### config.mk
export PLATFORM = ihp-sg13g2
export DESIGN_NAME = ray_slice_sequencer_flat
export DESIGN_NICKNAME = d
export VERILOG_FILES = /design/src/rtl/ray_slice_sequencer_if.sv /design/src/rtl/ray_slice_sequencer.sv /design/src/flat_wrapper.sv
export SDC_FILE = /design/constraint.sdc
export NUM_CORES = 1
export LEC_CHECK = 0
export BUFFER_PORTS_ARGS = -buffer_cell sg13g2_buf_2
export CAP_MARGIN = 20
export CORE_MARGIN = 17
export CORE_UTILIZATION = 51
export DETAILED_ROUTE_END_ITERATION = 12
export PLACE_DENSITY = 0.74
export RECOVER_POWER = 50
export SYNTH_ARGS = -nofsm -noshare
export SYNTH_HDL_FRONTEND = slang
export SYNTH_SLANG_ARGS = --single-unit
### constraint.sdc
create_clock -name clock -period 3.3 [get_ports clock]
set_input_delay 0.165 -clock clock [delete_from_list [all_inputs] [get_ports clock]]
set_output_delay 0.165 -clock clock [all_outputs]
set_load 0.02 [all_outputs]
### src/rtl/ray_slice_sequencer_if.sv
// Request/result channel between the slice sequencer and the shared ray/distance datapath.
// The sequencer is the master; the datapath is the slave.
interface ray_slice_sequencer_if;
    logic       slice_valid;
    logic       slice_ready;
    logic [7:0] slice_index;
    logic [8:0] ray_angle_int;
    logic [9:0] ray_angle_frac;
    logic       result_valid;

    modport master (
        output slice_valid,
        output slice_index,
        output ray_angle_int,
        output ray_angle_frac,
        input  slice_ready,
        input  result_valid
    );

    modport slave (
        input  slice_valid,
        input  slice_index,
        input  ray_angle_int,
        input  ray_angle_frac,
        output slice_ready,
        output result_valid
    );
endinterface

### src/rtl/ray_slice_sequencer.sv
// Per-frame column scheduler: sweeps every screen slice once per frame, one outstanding request at a
// time, stepping the ray angle incrementally as whole degrees plus thousandths.
module ray_slice_sequencer #(
    parameter int NUM_SLICES = 160,
    parameter int FOV_DEG    = 60,
    parameter int STEP_INT   = 0,
    parameter int STEP_FRAC  = 375,
    parameter int FRAC_SCALE = 1000
) (
    input  logic                         clock,
    input  logic                         reset,
    input  logic                         frame_start,
    input  logic [8:0]                   player_angle,
    output logic                         busy,
    output logic                         frame_done,
    ray_slice_sequencer_if.master        slice_bus
);

    typedef enum logic [1:0] {
        ST_IDLE  = 2'd0,
        ST_ISSUE = 2'd1,
        ST_WAIT  = 2'd2,
        ST_DONE  = 2'd3
    } state_t;

    localparam logic [9:0]  HALF_FOV     = 10'(FOV_DEG / 2);
    localparam logic [9:0]  FULL_CIRCLE  = 10'd360;
    localparam logic [9:0]  STEP_INT_W   = 10'(STEP_INT);
    localparam logic [10:0] STEP_FRAC_W  = 11'(STEP_FRAC);
    localparam logic [10:0] FRAC_SCALE_W = 11'(FRAC_SCALE);
    localparam logic [7:0]  LAST_SLICE   = 8'(NUM_SLICES - 1);

    state_t     state_r;
    logic       slice_valid_r;
    logic [7:0] slice_index_r;
    logic [8:0] ray_int_r;
    logic [9:0] ray_frac_r;
    logic       busy_r;
    logic       frame_done_r;

    logic [9:0]  player_ext_s;
    logic [8:0]  start_angle_s;
    logic [10:0] frac_sum_s;
    logic [9:0]  frac_next_s;
    logic        carry_s;
    logic [9:0]  int_sum_s;
    logic [8:0]  int_next_s;

    // First-slice angle and the one-step angle advance (fraction carry into the degree, then mod 360).
    always_comb begin
        player_ext_s = {1'b0, player_angle};
        if (player_ext_s < HALF_FOV) begin
            start_angle_s = 9'(player_ext_s + FULL_CIRCLE - HALF_FOV);
        end else begin
            start_angle_s = 9'(player_ext_s - HALF_FOV);
        end

        frac_sum_s = {1'b0, ray_frac_r} + STEP_FRAC_W;
        if (frac_sum_s >= FRAC_SCALE_W) begin
            frac_next_s = 10'(frac_sum_s - FRAC_SCALE_W);
            carry_s     = 1'b1;
        end else begin
            frac_next_s = frac_sum_s[9:0];
            carry_s     = 1'b0;
        end

        int_sum_s = {1'b0, ray_int_r} + STEP_INT_W + {9'd0, carry_s};
        if (int_sum_s >= FULL_CIRCLE) begin
            int_next_s = 9'(int_sum_s - FULL_CIRCLE);
        end else begin
            int_next_s = int_sum_s[8:0];
        end
    end

    // Sweep FSM with all outputs registered; reset overrides everything, even mid-frame.
    always_ff @(posedge clock) begin
        if (reset) begin
            state_r       <= ST_IDLE;
            slice_valid_r <= 1'b0;
            slice_index_r <= 8'd0;
            ray_int_r     <= 9'd0;
            ray_frac_r    <= 10'd0;
            busy_r        <= 1'b0;
            frame_done_r  <= 1'b0;
        end else begin
            case (state_r)
                ST_IDLE: begin
                    frame_done_r <= 1'b0;
                    if (frame_start) begin
                        state_r       <= ST_ISSUE;
                        slice_valid_r <= 1'b1;
                        busy_r        <= 1'b1;
                        slice_index_r <= 8'd0;
                        ray_int_r     <= start_angle_s;
                        ray_frac_r    <= 10'd0;
                    end else begin
                        state_r <= ST_IDLE;
                    end
                end
                ST_ISSUE: begin
                    if (slice_bus.slice_ready) begin
                        state_r       <= ST_WAIT;
                        slice_valid_r <= 1'b0;
                    end else begin
                        state_r <= ST_ISSUE;
                    end
                end
                ST_WAIT: begin
                    if (!slice_bus.result_valid) begin
                        state_r <= ST_WAIT;
                    end else if (slice_index_r == LAST_SLICE) begin
                        state_r      <= ST_DONE;
                        frame_done_r <= 1'b1;
                    end else begin
                        state_r       <= ST_ISSUE;
                        slice_valid_r <= 1'b1;
                        slice_index_r <= slice_index_r + 8'd1;
                        ray_int_r     <= int_next_s;
                        ray_frac_r    <= frac_next_s;
                    end
                end
                ST_DONE: begin
                    state_r      <= ST_IDLE;
                    frame_done_r <= 1'b0;
                    busy_r       <= 1'b0;
                end
                default: begin
                    state_r       <= ST_IDLE;
                    slice_valid_r <= 1'b0;
                    busy_r        <= 1'b0;
                    frame_done_r  <= 1'b0;
                end
            endcase
        end
    end

    assign slice_bus.slice_valid    = slice_valid_r;
    assign slice_bus.slice_index    = slice_index_r;
    assign slice_bus.ray_angle_int  = ray_int_r;
    assign slice_bus.ray_angle_frac = ray_frac_r;
    assign busy                     = busy_r;
    assign frame_done               = frame_done_r;

endmodule

### src/flat_wrapper.sv
// flat-port wrapper written by rule: the top's interface ports become plain ports
module ray_slice_sequencer_flat 
#(
    parameter int NUM_SLICES = 160,
    parameter int FOV_DEG    = 60,
    parameter int STEP_INT   = 0,
    parameter int STEP_FRAC  = 375,
    parameter int FRAC_SCALE = 1000
)
  (clock, reset, frame_start, player_angle, busy, frame_done, slice_bus_slice_valid, slice_bus_slice_index, slice_bus_ray_angle_int, slice_bus_ray_angle_frac, slice_bus_slice_ready, slice_bus_result_valid);
  ray_slice_sequencer_if slice_bus_i ();
  input  logic clock;
  input  logic reset;
  input  logic frame_start;
  input  logic [8:0] player_angle;
  output logic busy;
  output logic frame_done;
  output wire logic [$bits(slice_bus_i.slice_valid)-1:0] slice_bus_slice_valid;
  output wire logic [$bits(slice_bus_i.slice_index)-1:0] slice_bus_slice_index;
  output wire logic [$bits(slice_bus_i.ray_angle_int)-1:0] slice_bus_ray_angle_int;
  output wire logic [$bits(slice_bus_i.ray_angle_frac)-1:0] slice_bus_ray_angle_frac;
  input wire logic [$bits(slice_bus_i.slice_ready)-1:0] slice_bus_slice_ready;
  input wire logic [$bits(slice_bus_i.result_valid)-1:0] slice_bus_result_valid;
  assign slice_bus_slice_valid = slice_bus_i.slice_valid;
  assign slice_bus_slice_index = slice_bus_i.slice_index;
  assign slice_bus_ray_angle_int = slice_bus_i.ray_angle_int;
  assign slice_bus_ray_angle_frac = slice_bus_i.ray_angle_frac;
  assign slice_bus_i.slice_ready = slice_bus_slice_ready;
  assign slice_bus_i.result_valid = slice_bus_result_valid;
  ray_slice_sequencer #(.NUM_SLICES(NUM_SLICES), .FOV_DEG(FOV_DEG), .STEP_INT(STEP_INT), .STEP_FRAC(STEP_FRAC), .FRAC_SCALE(FRAC_SCALE)) u_core (.clock(clock), .reset(reset), .frame_start(frame_start), .player_angle(player_angle), .busy(busy), .frame_done(frame_done), .slice_bus(slice_bus_i));
endmodule
### ihp-sg13g2_excerpts/config.mk
# Excerpt of ihp-sg13g2/config.mk
# A value set with ?= is a default, which the design's own settings replace.
export DONT_USE_CELLS += \
sg13g2_lgcp_1 \
sg13g2_sighold \
sg13g2_slgcp_1 \
sg13g2_dfrbp_2
export MIN_ROUTING_LAYER    ?= Metal2
export MAX_ROUTING_LAYER    ?= Metal5
### ihp-sg13g2_excerpts/tech.lef
# Excerpt of ihp-sg13g2/lef/sg13g2_tech.lef
LAYER Metal1
  TYPE ROUTING ;
  DIRECTION HORIZONTAL ;
  PITCH 0.42 ;
  WIDTH 0.16 ;
END Metal1
LAYER Metal2
  TYPE ROUTING ;
  DIRECTION VERTICAL ;
  PITCH 0.48 ;
  WIDTH 0.20 ;
END Metal2
LAYER Metal3
  TYPE ROUTING ;
  DIRECTION HORIZONTAL ;
  PITCH 0.42 ;
  WIDTH 0.20 ;
END Metal3
LAYER Metal4
  TYPE ROUTING ;
  DIRECTION VERTICAL ;
  PITCH 0.48 ;
  WIDTH 0.20 ;
END Metal4
LAYER Metal5
  TYPE ROUTING ;
  DIRECTION HORIZONTAL ;
  PITCH 0.42 ;
  WIDTH 0.20 ;
END Metal5
# Excerpt of ihp-sg13g2/lef/sg13g2_stdcell.lef
SITE CoreSite
  CLASS CORE ;
  SIZE 0.48 BY 3.78 ;
END CoreSite
### ihp-sg13g2_excerpts/setRC.tcl
# Excerpt of ihp-sg13g2/setRC.tcl
# Resistance in kohm and capacitance in pF, per um of wire. Final timing uses extracted values instead.
set_layer_rc -layer Metal2 -resistance 2.53519E-03 -capacitance 1.69121E-04
set_layer_rc -layer Metal3 -resistance 1.54329E-03 -capacitance 1.82832E-04
set_layer_rc -layer Metal4 -resistance 6.31424E-04 -capacitance 1.66454E-04
set_layer_rc -layer Metal5 -resistance 6.84051E-04 -capacitance 8.57431E-05
set_wire_rc -signal -resistance 2.07259E-03 -capacitance 1.73072E-04
set_wire_rc -clock -resistance 2.48603E-03 -capacitance 1.44812E-04
### ihp-sg13g2_excerpts/cells.lib
/* Excerpt of the cell library that the flow read, with its values unchanged. Cells: for some kinds
   of gate, the type with the most total area after synthesis (run 1). It also covers part of the
   worst setup path after synthesis (run 1). Delay tables are given for some arcs of that path. The
   other tables are samples, cut to their first index points. Other cells, attributes and tables are
   omitted. */
/* ihp-sg13g2/lib/sg13g2_stdcell_typ_1p20V_25C.lib */
library (sg13g2_stdcell_typ_1p20V_25C) {
  delay_model : table_lookup;
  capacitive_load_unit (1,pf);
  leakage_power_unit : "1pW";
  time_unit : "1ns";
  voltage_unit : "1V";
  input_threshold_pct_fall : 50;
  input_threshold_pct_rise : 50;
  nom_temperature : 25;
  nom_voltage : 1.2;
  output_threshold_pct_fall : 50;
  output_threshold_pct_rise : 50;
  slew_lower_threshold_pct_fall : 20;
  slew_lower_threshold_pct_rise : 20;
  slew_upper_threshold_pct_fall : 80;
  slew_upper_threshold_pct_rise : 80;
  operating_conditions (sg13g2_stdcell_typ_1p20V_25C) {
    process : 1;
    temperature : 25;
    voltage : 1.2;
  }
  lu_table_template (TIMING_DELAY_7x7ds1) {
    variable_1 : input_net_transition;
    variable_2 : total_output_net_capacitance;
  }
  power_lut_template (passive_POWER_7x1ds1) {
    variable_1 : input_transition_time;
  }
  cell (sg13g2_a21oi_1) {
    area : 9.072;
    cell_leakage_power : 114.477;
    pin (Y) {
      direction : "output";
      function : "!((A1*A2)+B1)";
    }
    pin (A1) {
      direction : "input";
      capacitance : 0.00301392;
    }
    pin (A2) {
      direction : "input";
      capacitance : 0.00304949;
    }
    pin (B1) {
      direction : "input";
      capacitance : 0.00287829;
    }
  }
  cell (sg13g2_buf_2) {
    area : 9.072;
    pin (X) {
      direction : "output";
      function : "A";
      timing () {
        related_pin : "A";
        timing_sense : positive_unate;
        timing_type : combinational;
        cell_rise (TIMING_DELAY_7x7ds1) {
          index_1 ("0.0186, 0.0966, 0.174, 0.3294, 0.6408, 1.263, 2.5074");
          index_2 ("0.001, 0.0468, 0.078, 0.1296, 0.216, 0.36, 0.6");
          values ( \
            "0.0560683, 0.126202, 0.169967, 0.241918, 0.362315, 0.562233, 0.895548", \
            "0.0935084, 0.164723, 0.20844, 0.280341, 0.400506, 0.601202, 0.934418", \
            "0.117733, 0.190429, 0.234213, 0.306203, 0.42641, 0.626761, 0.960431", \
            "0.152792, 0.229717, 0.272788, 0.344359, 0.46425, 0.664215, 0.997503", \
            "0.200937, 0.287749, 0.330368, 0.401223, 0.520785, 0.719891, 1.05289", \
            "0.26609, 0.368462, 0.411913, 0.48229, 0.601108, 0.800279, 1.13212", \
            "0.354724, 0.48041, 0.528316, 0.600564, 0.719995, 0.917843, 1.24889" \
          );
        }
      }
    }
    pin (A) {
      direction : "input";
      capacitance : 0.00261926;
    }
  }
  cell (sg13g2_dfrbpq_1) {
    area : 48.9888;
    cell_leakage_power : 510.516;
    pin (Q) {
      direction : "output";
      function : "IQ";
      timing () {
        related_pin : "CLK";
        timing_sense : non_unate;
        timing_type : rising_edge;
        cell_rise (TIMING_DELAY_7x7ds1) {
          index_1 ("0.0186, 0.0966, 0.174, 0.3294, 0.6408, 1.263, 2.5074");
          index_2 ("0.001, 0.0234, 0.039, 0.0648, 0.108, 0.18, 0.3");
          values ( \
            "0.156312, 0.221556, 0.264872, 0.336742, 0.456284, 0.655461, 0.98727", \
            "0.193883, 0.259702, 0.303134, 0.374646, 0.494267, 0.693571, 1.02603", \
            "0.219552, 0.28525, 0.328671, 0.400172, 0.519756, 0.718981, 1.05283", \
            "0.258003, 0.323679, 0.367198, 0.438686, 0.558207, 0.75734, 1.0894", \
            "0.313349, 0.378983, 0.422406, 0.494019, 0.613563, 0.812697, 1.14462", \
            "0.389671, 0.455303, 0.498808, 0.570266, 0.689911, 0.889149, 1.22102", \
            "0.492522, 0.55849, 0.601935, 0.673454, 0.793027, 0.992345, 1.32417" \
          );
        }
      }
    }
    pin (CLK) {
      direction : "input";
      capacitance : 0.00276968;
      internal_power () {
        rise_power (passive_POWER_7x1ds1) {
          index_1 ("0.0186, 0.0966, 0.174");
          values ( \
            "0.0110468, 0.0106605, 0.0106869" \
          );
        }
      }
    }
    pin (D) {
      direction : "input";
      capacitance : 0.00141962;
    }
    pin (RESET_B) {
      direction : "input";
      capacitance : 0.00508666;
    }
    ff (IQ,IQN) {
      clear : "RESET_B'";
      clocked_on : "CLK";
      next_state : "D";
    }
  }
  cell (sg13g2_nand4_1) {
    area : 10.8864;
    pin (Y) {
      direction : "output";
      function : "!(A*B*C*D)";
      timing () {
        related_pin : "D";
        timing_sense : negative_unate;
        timing_type : combinational;
        cell_fall (TIMING_DELAY_7x7ds1) {
          index_1 ("0.0186, 0.0966, 0.174, 0.3294, 0.6408, 1.263, 2.5074");
          index_2 ("0.001, 0.0234, 0.039, 0.0648, 0.108, 0.18, 0.3");
          values ( \
            "0.0829563, 0.26089, 0.383439, 0.585524, 0.924268, 1.4886, 2.429", \
            "0.108794, 0.289985, 0.412895, 0.615797, 0.954387, 1.51909, 2.45905", \
            "0.1265, 0.313436, 0.436884, 0.639755, 0.978807, 1.54337, 2.48389", \
            "0.15249, 0.354015, 0.480567, 0.684932, 1.02435, 1.58912, 2.53059", \
            "0.187634, 0.422377, 0.557601, 0.77073, 1.11463, 1.68012, 2.62139", \
            "0.228723, 0.531543, 0.685669, 0.918641, 1.28188, 1.86062, 2.80524", \
            "0.284925, 0.693449, 0.885356, 1.15815, 1.56272, 2.18255, 3.1595" \
          );
        }
      }
    }
    pin (A) {
      direction : "input";
      capacitance : 0.00287103;
    }
    pin (B) {
      direction : "input";
      capacitance : 0.00301034;
    }
    pin (C) {
      direction : "input";
      capacitance : 0.00302907;
    }
    pin (D) {
      direction : "input";
      capacitance : 0.00299934;
    }
  }
  cell (sg13g2_nor2_1) {
    area : 7.2576;
    cell_leakage_power : 82.9235;
    pin (Y) {
      direction : "output";
      function : "!(A+B)";
    }
    pin (A) {
      direction : "input";
      capacitance : 0.00304068;
    }
    pin (B) {
      direction : "input";
      capacitance : 0.00291906;
    }
  }
  cell (sg13g2_o21ai_1) {
    area : 9.072;
    cell_leakage_power : 126.64;
    pin (Y) {
      direction : "output";
      function : "!((A1+A2)*B1)";
    }
    pin (A1) {
      direction : "input";
      capacitance : 0.00337155;
    }
    pin (A2) {
      direction : "input";
      capacitance : 0.0033406;
    }
    pin (B1) {
      direction : "input";
      capacitance : 0.00320963;
    }
  }
}
Cells and area after synthesis (run 1), for the excerpt's cell types
Cells by type: dfrbpq_1 (count 32, area 1567.6 µm²); nor2_1 (count 38, area 275.8 µm²); o21ai_1 (count 28, area 254.0 µm²); a21oi_1 (count 25, area 226.8 µm²); nand4_1 (count 6, area 65.3 µm²); buf_2 (count 3, area 27.2 µm²); types not in the excerpt (23) (count 157, area 1569.2 µm²); all cells (count 289, area 3986.0 µm²).

Cell delays on the worst setup path before layout (run 1)
Ideal clock, no wire load.

Path kind: reg-to-reg. Launch clock arrival: 0.0000 ns.

Arc by arc: dfrbpq_1 (arc CLK to Q, edges rise to rise, input transition 0.0000 ns, load capacitance 0.0439 pF, arc delay 0.2695 ns, output arrival 0.2695 ns); nand4_1 (arc B to Y, edges rise to fall, input transition 0.1854 ns, load capacitance 0.0032 pF, arc delay 0.1365 ns, output arrival 0.4060 ns); o21ai_1 (arc A2 to Y, edges fall to rise, input transition 0.0969 ns, load capacitance 0.0202 pF, arc delay 0.2286 ns, output arrival 0.6346 ns); buf_2 (arc A to X, edges rise to rise, input transition 0.2334 ns, load capacitance 0.0314 pF, arc delay 0.1804 ns, output arrival 0.8151 ns); nand4_1 (arc D to Y, edges rise to fall, input transition 0.0792 ns, load capacitance 0.0059 pF, arc delay 0.1422 ns, output arrival 0.9572 ns); a21oi_1 (arc A2 to Y, edges fall to rise, input transition 0.1206 ns, load capacitance 0.0030 pF, arc delay 0.1008 ns, output arrival 1.0581 ns); nor2_1 (arc B to Y, edges rise to fall, input transition 0.0765 ns, load capacitance 0.0030 pF, arc delay 0.0441 ns, output arrival 1.1022 ns); nor3_1 (arc B to Y, edges fall to rise, input transition 0.0487 ns, load capacitance 0.0014 pF, arc delay 0.0847 ns, output arrival 1.1868 ns).

Arrival: 1.1868 ns. Data required time: 3.1706 ns. Path slack: 1.9838 ns.

==> reports/results.ini, run 1 <==
[floorplanning]
die_h_um = 122
coreArea_um2 = 7300
die-area_um2 = 15000
core.rowCount = 22
die_x_um = 122
initial_core_util_pct = 54.6
tapCellCount = 0
pin_count = 44

[synth]
ys_seq_area_share_pct = 39.3
synth_flop_cell = dfrbpq_1
yosys_warnings = 1
synth_area_leaders = dfrbpq_1 (39%), nor2_1 (6.9%), o21ai_1 (6.4%), a21oi_1 (5.7%), nand2_1 (4.6%)
synth-compound-area-share_pct = 18.8
synth-simple-area-share_pct = 30.7
synth_cell_types = 29
synthCells = 289
synth.most_common_cell = nor2_1
synth_top_area_cell = dfrbpq_1
syn_avg_cell_area_um2 = 13.8
synth_commonest_cells = nor2_1 (38), dfrbpq_1 (32), o21ai_1 (28)
synth_comb_area_leader = simple AND/OR/NAND/NOR gates
synth_xor_area_share_pct = 5.46
yosysTopAreaCellShare_pct = 39.3
synth_mux_area_share_pct = 1.37
synth_seq_cells = 32
syn-cell-area_um2 = 3990

[global_routing]
gr-total-overflow = 0
grtUsagemetal2_pct = 20.1
grt_pass1_wl_mm = 13.5
grt_pass1_vias = 2277
grtUsagemetal3_pct = 11.5
antenna_found_initial = 0
grt_busiest_layer = Metal2
metal4_usage_pct = 0.216
grt_max_degree = 9
track_usage_pct = 7.66

[hold_path]
hp-start = reset
min_path_cells = 2
hp-class = primary input to flip-flop

[clock_tree]
postCtsHoldBufs = 0
cts_buffers = 9
post-cts-setup-buffers = 0
worstSkewPairLatency_ns = 0.22
cts_buffer_depth = 2
tritoncts = built
cts_htree_levels = 3
root_buffer = buf_4
cts.sinks = 32
clkTransAtPathRegs_ns = 0.04
cts_resized = 0

[detailed_routing]
wl_mm = 8.12
vias = 2252
first_iter_violations = 128
vias_per_cell = 5.97
dr.pass1.iters = 4
route.antenna.remaining_nets = 0
wl_per_cell_um = 21.5
drc = 0

[critical_path]
startpoint = u_core.state_r[1]
path_class = flip-flop to flip-flop
crit_path_start_kind = flip-flop
critical_path.max_stage_delay_ns = 0.34
crit_slowest_cell = o21ai_1
worstPathRequired_ns = 3.40
arrival_ns = 1.80
cp_num_cells = 7
path_buf_inv = 1
worstRegToRegCells = 7
crit_path_max_fanout = 8
path_cells = nor2b_1 -> nand2_1 -> o21ai_1 -> buf_1 -> nand3b_1 -> mux2_1 -> a21oi_1
r2r_start = u_core.state_r[1]
path_delay_family = simple AND/OR/NAND/NOR gates
cp-end-kind = flip-flop

[final_layout]
insertedDiodeCount = 0
utilization_pct = 64.4
syn_to_final_growth_pct = 18.0
nFillCells = 427
drive_above_1_share_pct = 6.37
nets = 393

[power_and_ir_drop]
leakage_nw = 172
irDropWorstVdd_uv = 1740
p_per_area_nw_per_um2 = 182

[sta]
finalSetupTns_ns = 0
setup_violations = 0
hold_viol_final = 0
drv_fanout = 0
relSlewSlack_pct = 85.1
tightest_slew_ns = 0.375
fmax_mhz = 589
rsz0062_at_grt = false
finalCritPeriodShare_pct = 51.4
layout_min_cycle_time_ns = 1.70
fin_skew_ns = 0.00679
drv_slew = 0

[placement]
io_buffers = 43
gp_congestion = 0.489
place_hpwl_mm = 6.31

[flow_run]
cap_viol_max_count = 0

[outcome]
run_status = finished clean

per-stage QoR:
step                      instances  hold slack (ns)  instance area, um2  worst slack, ns  power, W
after floorplan                 320            0.298                4210             1.98  0.000632
after CTS                       377           0.0901                4760             1.65  0.000866
after global placement          368            0.293                4620             1.70  0.000668
after detailed placement        368            0.298                4620             1.66  0.000670
after global routing            377           0.0891                4700             1.48  0.000893
final                           377           0.0994                4700             1.60  0.000857
worst register-to-register path, stage by stage, from the launching register on:
cell and delay [ns]:
dfrbpq_1 0.22, nor2b_1 0.27, nand2_1 0.15, o21ai_1 0.34
buf_1 0.28, nand3b_1 0.12, mux2_1 0.13, a21oi_1 0.07
cell type report:
type                       instances  area (um2)  share of cell area, %
inverter                          13        70.8                   1.50
timing repair buffer              59         454                   9.65
tie                               32         232                   4.94
clock buffer                       9         131                   2.78
sequential                        32        1570                   33.3
multi-input combinational        232        2250                   47.8
kinds of logic (layout without fill, tap and decap cells):
logic type | Yosys count | count (layout)
simple gates | 140 | 140
compound gates | 74 | 74
flops | 32 | 32
buf+inv | 24 | 81
xor+xnor | 15 | 15
mux | 3 | 3
other cells | 1 | 32
sequential cells by signal (all words and copies together) (netlist names):
name,flops
u_core.slice_bus.ray_angle_frac,10
u_core.slice_bus.ray_angle_int,9
u_core.frame_done,1
u_core.slice_bus.slice_valid,1
u_core.busy,1
u_core.slice_bus.slice_index,8
u_core.state_r,2
where the power goes:
group          internal [W]  total, W  switching, W
clock network     0.0000996  0.000195     0.0000953
logic             0.0000367  0.000103     0.0000666
registers          0.000545  0.000559     0.0000136
total              0.000681  0.000857      0.000175
cells in the final DEF, fill, tap and decap left out:
cell type	count
a21o_1	5
a21oi_1	25
a221oi_1	9
a22oi_1	7
and2_1	5
and3_1	4
and4_1	2
buf_1	45
buf_2	14
buf_4	9
dfrbpq_1	32
inv_1	13
mux2_1	3
nand2_1	25
nand2_2	1
nand2b_1	8
nand3_1	18
nand3b_1	2
nand4_1	6
nor2_1	38
nor2b_1	4
nor3_1	14
nor4_1	4
o21ai_1	28
or2_1	6
or4_1	3
tiehi	32
xnor2_1	7
xor2_1	8
per-layer routing:
metal	vias to the layer above	wire length [um]
Metal4	0	334
Metal1	1195	-
Metal2	997	4280
Metal3	60	3510
Metal5	-	0
path summary, 6_finish.rpt:
path	endpoint	slack (ns)
worst max-delay path	u_core.slice_bus.ray_angle_int[5]	1.60
worst min-delay path	u_core.slice_bus.ray_angle_int[6]	0.1
worst max register to register	u_core.slice_bus.ray_angle_int[5]	1.60
worst min register to register	u_core.busy	0.30
Power figures use the tool's default switching activity.
==> run 2, diff against run 1 <==
==> constraint.sdc (replaced) <==
create_clock -name clock -period 1.65 [get_ports clock]
set_input_delay 0.0825 -clock clock [delete_from_list [all_inputs] [get_ports clock]]
set_output_delay 0.0825 -clock clock [all_outputs]
set_load 0.02 [all_outputs]
==> reports/results.ini, run 2 (synthesized netlist as in run 1, its figures left out) <==
[clock_tree]
root_buffer = buf_4
cts.sinks = 32  ; unchanged
postCtsHoldBufs = 0  ; unchanged
cts_buffer_depth = 2  ; unchanged
clkTransAtPathRegs_ns = 0.04  ; about the same
cts_htree_levels = 3  ; unchanged
post-cts-setup-buffers = 0  ; unchanged
cts_buffers = 9  ; unchanged
worstSkewPairLatency_ns = 0.22  ; about the same
cts_resized = 0  ; unchanged
tritoncts = built

[detailed_routing]
first_iter_violations = 121  ; -5.5%
wl_mm = 8.20  ; +1.0%
vias_per_cell = 5.94  ; -0.56%
wl_per_cell_um = 21.3  ; -1.1%
vias = 2287  ; +1.6%
drc = 0  ; unchanged
dr.pass1.iters = 4  ; unchanged
route.antenna.remaining_nets = 0  ; unchanged

[hold_path]
hp-class = primary input to flip-flop

[power_and_ir_drop]
leakage_nw = 171  ; -0.63%
irDropWorstVdd_uv = 2660  ; +53%
p_per_area_nw_per_um2 = 357  ; +96%

[global_routing]
gr-total-overflow = 0  ; unchanged
grt_pass1_vias = 2278  ; +0.044%
track_usage_pct = 7.76  ; +0.10 points
antenna_found_initial = 0  ; unchanged
grt_max_degree = 9  ; unchanged
grt_pass1_wl_mm = 13.6  ; +0.80%

[critical_path]
path_cells = nand4_1 -> o21ai_1 -> buf_1 -> buf_1 -> nand3_1 -> nand3_1 -> nand3_1 -> a21oi_1
cpMostUsedCell = nand3_1
crit_path_end = u_core.slice_bus.ray_angle_int[8]
crit_path_max_fanout = 7  ; -1
r2r_start = u_core.slice_bus.ray_angle_frac[4]
worstRegToRegCells = 8  ; +1
path_class = flip-flop to flip-flop
reg2reg_to = u_core.slice_bus.ray_angle_int[8]
cp-end-kind = flip-flop
cp_num_cells = 8  ; +1
worstPathRequired_ns = 1.74  ; -1.66 ns
crit_path_start_kind = flip-flop
crit_slowest_cell = dfrbpq_1
path_buf_inv = 2  ; +1
startpoint = u_core.slice_bus.ray_angle_frac[4]
arrival_ns = 1.59  ; -0.21 ns
rrSetupSlack_ns = 0.16  ; -1.44 ns
critical_path.max_stage_delay_ns = 0.25  ; -0.09 ns
path_delay_family = simple AND/OR/NAND/NOR gates

[final_layout]
nets = 401  ; +2.0%
final-instance-count-excl-fill = 385  ; +2.1%
insertedDiodeCount = 0  ; unchanged
multi_input_area_um2 = 2250  ; unchanged
nFillCells = 416  ; -2.6%
layout_common_cells = buf_1 (53), nor2_1 (38), dfrbpq_1 (32), tiehi (32), o21ai_1 (28)
register_area_um2 = 1570  ; unchanged
largest_reg_flops = 10  ; unchanged
final_common_cell = buf_1
drive_above_1_share_pct = 6.23  ; -0.13 points
syn_to_final_growth_pct = 19.4

[floorplanning]
pin_count = 44  ; unchanged
die-area_um2 = 15000  ; unchanged
die_h_um = 122  ; unchanged
initial_core_util_pct = 54.6  ; unchanged
tapCellCount = 0  ; unchanged
die_x_um = 122  ; unchanged
coreArea_um2 = 7300  ; unchanged
core.rowCount = 22  ; unchanged

[placement]
place_hpwl_mm = 6.42  ; +1.8%
gp_congestion = 0.488  ; -0.25%
io_buffers = 43  ; unchanged
placed_cells = 376  ; +2.2%

[outcome]
run_status = finished clean

[sta]
relSlewSlack_pct = 86.2  ; +1.2 points
drv_slew = 0  ; unchanged
setup_violations = 0  ; unchanged
fin_skew_ns = 0.00507  ; -0.00172 ns
rsz0062_at_grt = false
tightest_slew_ns = 0.345  ; -0.0296 ns
fmax_mhz = 671  ; +14%
drv_fanout = 0  ; unchanged
hold_viol_final = 0  ; unchanged
finalCritPeriodShare_pct = 90.4  ; +39 points
layout_min_cycle_time_ns = 1.49  ; -0.205 ns
finalSetupTns_ns = 0  ; unchanged

[flow_run]
cap_viol_max_count = 0  ; unchanged

-- run 2: cell types whose count changed in the layout (fill, tap and decap cells not counted), sizes merged --
cell / delta
buf: +8
-- run 2: stage by stage --
step / hold WS, ns / area [um2] / total power, W / setup WS [ns] / util (%)
detailed placement: 0.261 / 4680 / 0.00134 / 0.207 / 64.1
CTS: 0.0231 / 4810 / 0.00172 / 0.186 / 65.9
floorplan: 0.216 / 4210 / 0.00126 / 0.334 / -
global placement: 0.262 / 4680 / 0.00134 / 0.236 / 64.1
finish: 0.0346 / 4760 / 0.00170 / 0.159 / 65.2
global route: 0.0226 / 4760 / 0.00177 / 0.0138 / 65.2
-- run 2: worst min-delay path by stage --
stage / endpoint / startpoint / slack (ns) / depth (start not counted)
floorplan: u_core.state_r[0] / slice_bus_result_valid / 0.22 / 2
global placement: u_core.slice_bus.ray_angle_int[6] / reset / 0.26 / 2
detailed placement: u_core.slice_bus.ray_angle_int[5] / reset / 0.26 / 2
CTS: u_core.slice_bus.ray_angle_int[6] / reset / 0.02 / 2
global route: u_core.slice_bus.ray_angle_int[6] / reset / 0.02 / 2
finish: u_core.slice_bus.ray_angle_int[6] / reset / 0.03 / 2
-- run 2: area by class of cell --
class                   instances  share of cell area [%]
multi-input cells             232                    47.2
repair buffers                 67                    10.7
inverters                      13                    1.49
flip-flops and latches         32                    32.9
tie cells                      32                    4.88
clock buffers                   9                    2.74
-- run 2: layer usage --
layer,vias up,routed length (um),track usage (%)
Metal5,-,0,0
Metal4,0,278,0
Metal3,54,3610,12.2
Metal2,1023,4320,19.8
Metal1,1210,-,-
-- run 2: power breakdown --
part           internal, W  switching (W)  total (W)
clock network     0.000199       0.000172   0.000371
logic            0.0000758       0.000132   0.000208
registers          0.00109      0.0000280    0.00112
total              0.00137       0.000332    0.00170
==> run 3, diff against run 2 <==
--- a/config.mk
+++ b/config.mk
@@ -11,7 +11,6 @@
 export CORE_UTILIZATION = 51
 export DETAILED_ROUTE_END_ITERATION = 12
 export PLACE_DENSITY = 0.74
-export RECOVER_POWER = 50
 export SYNTH_ARGS = -nofsm -noshare
 export SYNTH_HDL_FRONTEND = slang
 export SYNTH_SLANG_ARGS = --single-unit
==> reports/results.ini, run 3 (synthesized netlist as in run 1, its figures left out) <==
[critical_path]
critical_path.max_stage_delay_ns = 0.26  ; about the same
cp-end-kind = flip-flop
crit_path_max_fanout = 7  ; unchanged
arrival_ns = 1.59  ; about the same
crit_slowest_cell = dfrbpq_1
path_class = flip-flop to flip-flop
path_cells = nand4_1 -> o21ai_1 -> buf_1 -> buf_1 -> nand3_1 -> nand3_1 -> nand3_1 -> a21oi_1
worstPathRequired_ns = 1.74  ; about the same
cpMostUsedCell = nand3_1
crit_path_start_kind = flip-flop

[clock_tree]
clkTransAtPathRegs_ns = 0.04  ; about the same
cts_htree_levels = 3  ; unchanged
post-cts-setup-buffers = 0  ; unchanged
tritoncts = built
cts.sinks = 32  ; unchanged
cts_buffers = 9  ; unchanged
worstSkewPairLatency_ns = 0.22  ; about the same
cts_resized = 0  ; unchanged
cts_buffer_depth = 2  ; unchanged
root_buffer = buf_4
postCtsHoldBufs = 0  ; unchanged

[final_layout]
syn_to_final_growth_pct = 20.8
nets = 401  ; unchanged
nFillCells = 402  ; -3.4%
final-instance-count-excl-fill = 385  ; unchanged
register_area_um2 = 1570  ; unchanged
largest_reg_flops = 10  ; unchanged
insertedDiodeCount = 0  ; unchanged
multi_input_area_um2 = 2250  ; unchanged
drive_above_1_share_pct = 13.8  ; +7.5 points
final_common_cell = buf_2
layout_common_cells = buf_2 (43), nor2_1 (38), dfrbpq_1 (32), tiehi (32), o21ai_1 (28)

[floorplanning]
tapCellCount = 0  ; unchanged
initial_core_util_pct = 54.6  ; unchanged
die_h_um = 122  ; unchanged
coreArea_um2 = 7300  ; unchanged
core.rowCount = 22  ; unchanged
die_x_um = 122  ; unchanged
pin_count = 44  ; unchanged
die-area_um2 = 15000  ; unchanged

[sta]
fmax_mhz = 667  ; -0.59%
finalCritPeriodShare_pct = 90.9  ; +0.53 points
finalSetupTns_ns = 0  ; unchanged
tightest_slew_ns = 0.347  ; +0.00194 ns
fin_skew_ns = 0.00496  ; -0.000105 ns
relSlewSlack_pct = 86.2  ; about the same
layout_min_cycle_time_ns = 1.50  ; +0.00880 ns
drv_fanout = 0  ; unchanged
rsz0062_at_grt = false
hold_viol_final = 0  ; unchanged
setup_violations = 0  ; unchanged
drv_slew = 0  ; unchanged

[global_routing]
grt_max_degree = 9  ; unchanged
metal4_usage_pct = 0  ; unchanged
grtUsagemetal3_pct = 12.2  ; unchanged
grt_pass1_vias = 2278  ; unchanged
grt_pass1_wl_mm = 13.6  ; unchanged
grtUsagemetal2_pct = 19.8  ; unchanged
gr-total-overflow = 0  ; unchanged
grt_busiest_layer = Metal2
track_usage_pct = 7.76  ; unchanged
antenna_found_initial = 0  ; unchanged

[power_and_ir_drop]
intPower_w = 0.00137  ; +0.43%
seqPwrFrac_pct = 65.7  ; -0.2 points
swShare_pct = 19.5  ; -0.043 points
irDropWorstVdd_uv = 2860  ; +7.5%
leakage_nw = 172  ; +0.30%
combPwrFrac_pct = 12.6  ; +0.3 points
switching_power_w = 0.000333  ; +0.15%
p_per_area_nw_per_um2 = 354  ; -0.72%
share_clk_of_total_power_pct = 21.8  ; about the same

[detailed_routing]
first_iter_violations = 153  ; +26%
vias_per_cell = 5.92  ; -0.35%
wl_per_cell_um = 21.2  ; -0.37%
drc = 0  ; unchanged
wl_mm = 8.17  ; -0.37%
vias = 2279  ; -0.35%
dr.pass1.iters = 4  ; unchanged
route.antenna.remaining_nets = 0  ; unchanged

[outcome]
run_status = finished clean

[placement]
placed_cells = 376  ; unchanged
io_buffers = 43  ; unchanged
place_hpwl_mm = 6.42  ; unchanged
gp_congestion = 0.488  ; unchanged

[hold_path]
hp-class = primary input to flip-flop

[flow_run]
cap_viol_max_count = 0  ; unchanged

-- run 3: cell types whose count changed in the layout (fill, tap and decap cells not counted) --
cell	change
buf_1	-29
buf_2	+29
-- run 3: final cells by class --
type / count / share of cell area [%]
inverter: 13 / 1.47
tie: 32 / 4.82
clock buffer: 9 / 2.71
sequential: 32 / 32.6
timing repair buffer: 67 / 11.7
multi-input combinational: 232 / 46.7
-- run 3: path summary, 6_finish.rpt --
check	slack [ns]	to	cells after the start	from
worst min-delay path	0.04	u_core.slice_bus.ray_angle_frac[8]	2	reset
worst max register to register	0.15	u_core.slice_bus.ray_angle_int[8]	8	u_core.slice_bus.ray_angle_frac[4]
worst max-delay path	0.15	u_core.slice_bus.ray_angle_int[8]	8	u_core.slice_bus.ray_angle_frac[4]
worst min register to register	0.31	u_core.frame_done	2	u_core.frame_done
-- run 3: per-stage QoR --
stage	utilization (%)	setup WS (ns)	total power, W	area [um2]	hold slack [ns]
global route	65.9	0.0130	0.00178	4810	0.0226
finish	65.9	0.150	0.00170	4810	0.0352
detailed placement	64.1	0.207	0.00134	4680	0.261
global placement	64.1	0.236	0.00134	4680	0.262
CTS	65.9	0.186	0.00172	4810	0.0231
floorplan	-	0.334	0.00126	4210	0.216
-- run 3: power by group through the flow --
stage | registers, W | clock network [W] | logic, W
floorplan | 0.00114 | 0 | 0.000125
global placement | 0.00113 | 0 | 0.000210
detailed placement | 0.00113 | 0 | 0.000212
CTS | 0.00112 | 0.000387 | 0.000213
global route | 0.00112 | 0.000414 | 0.000241
finish | 0.00112 | 0.000371 | 0.000214
-- run 3: per-layer routing --
layer   vias up  wire length [um]
Metal1     1213                 -
Metal2     1014              4310
Metal3       52              3600
Metal4        0               265
Metal5        -                 0
-- run 3: worst max-delay path, delay by kind of cell (launching register included) --
family,cells,cell delay (ns)
buf+inv,2,0.35
simple gates,4,0.48
flops,1,0.26
compound gates,2,0.28
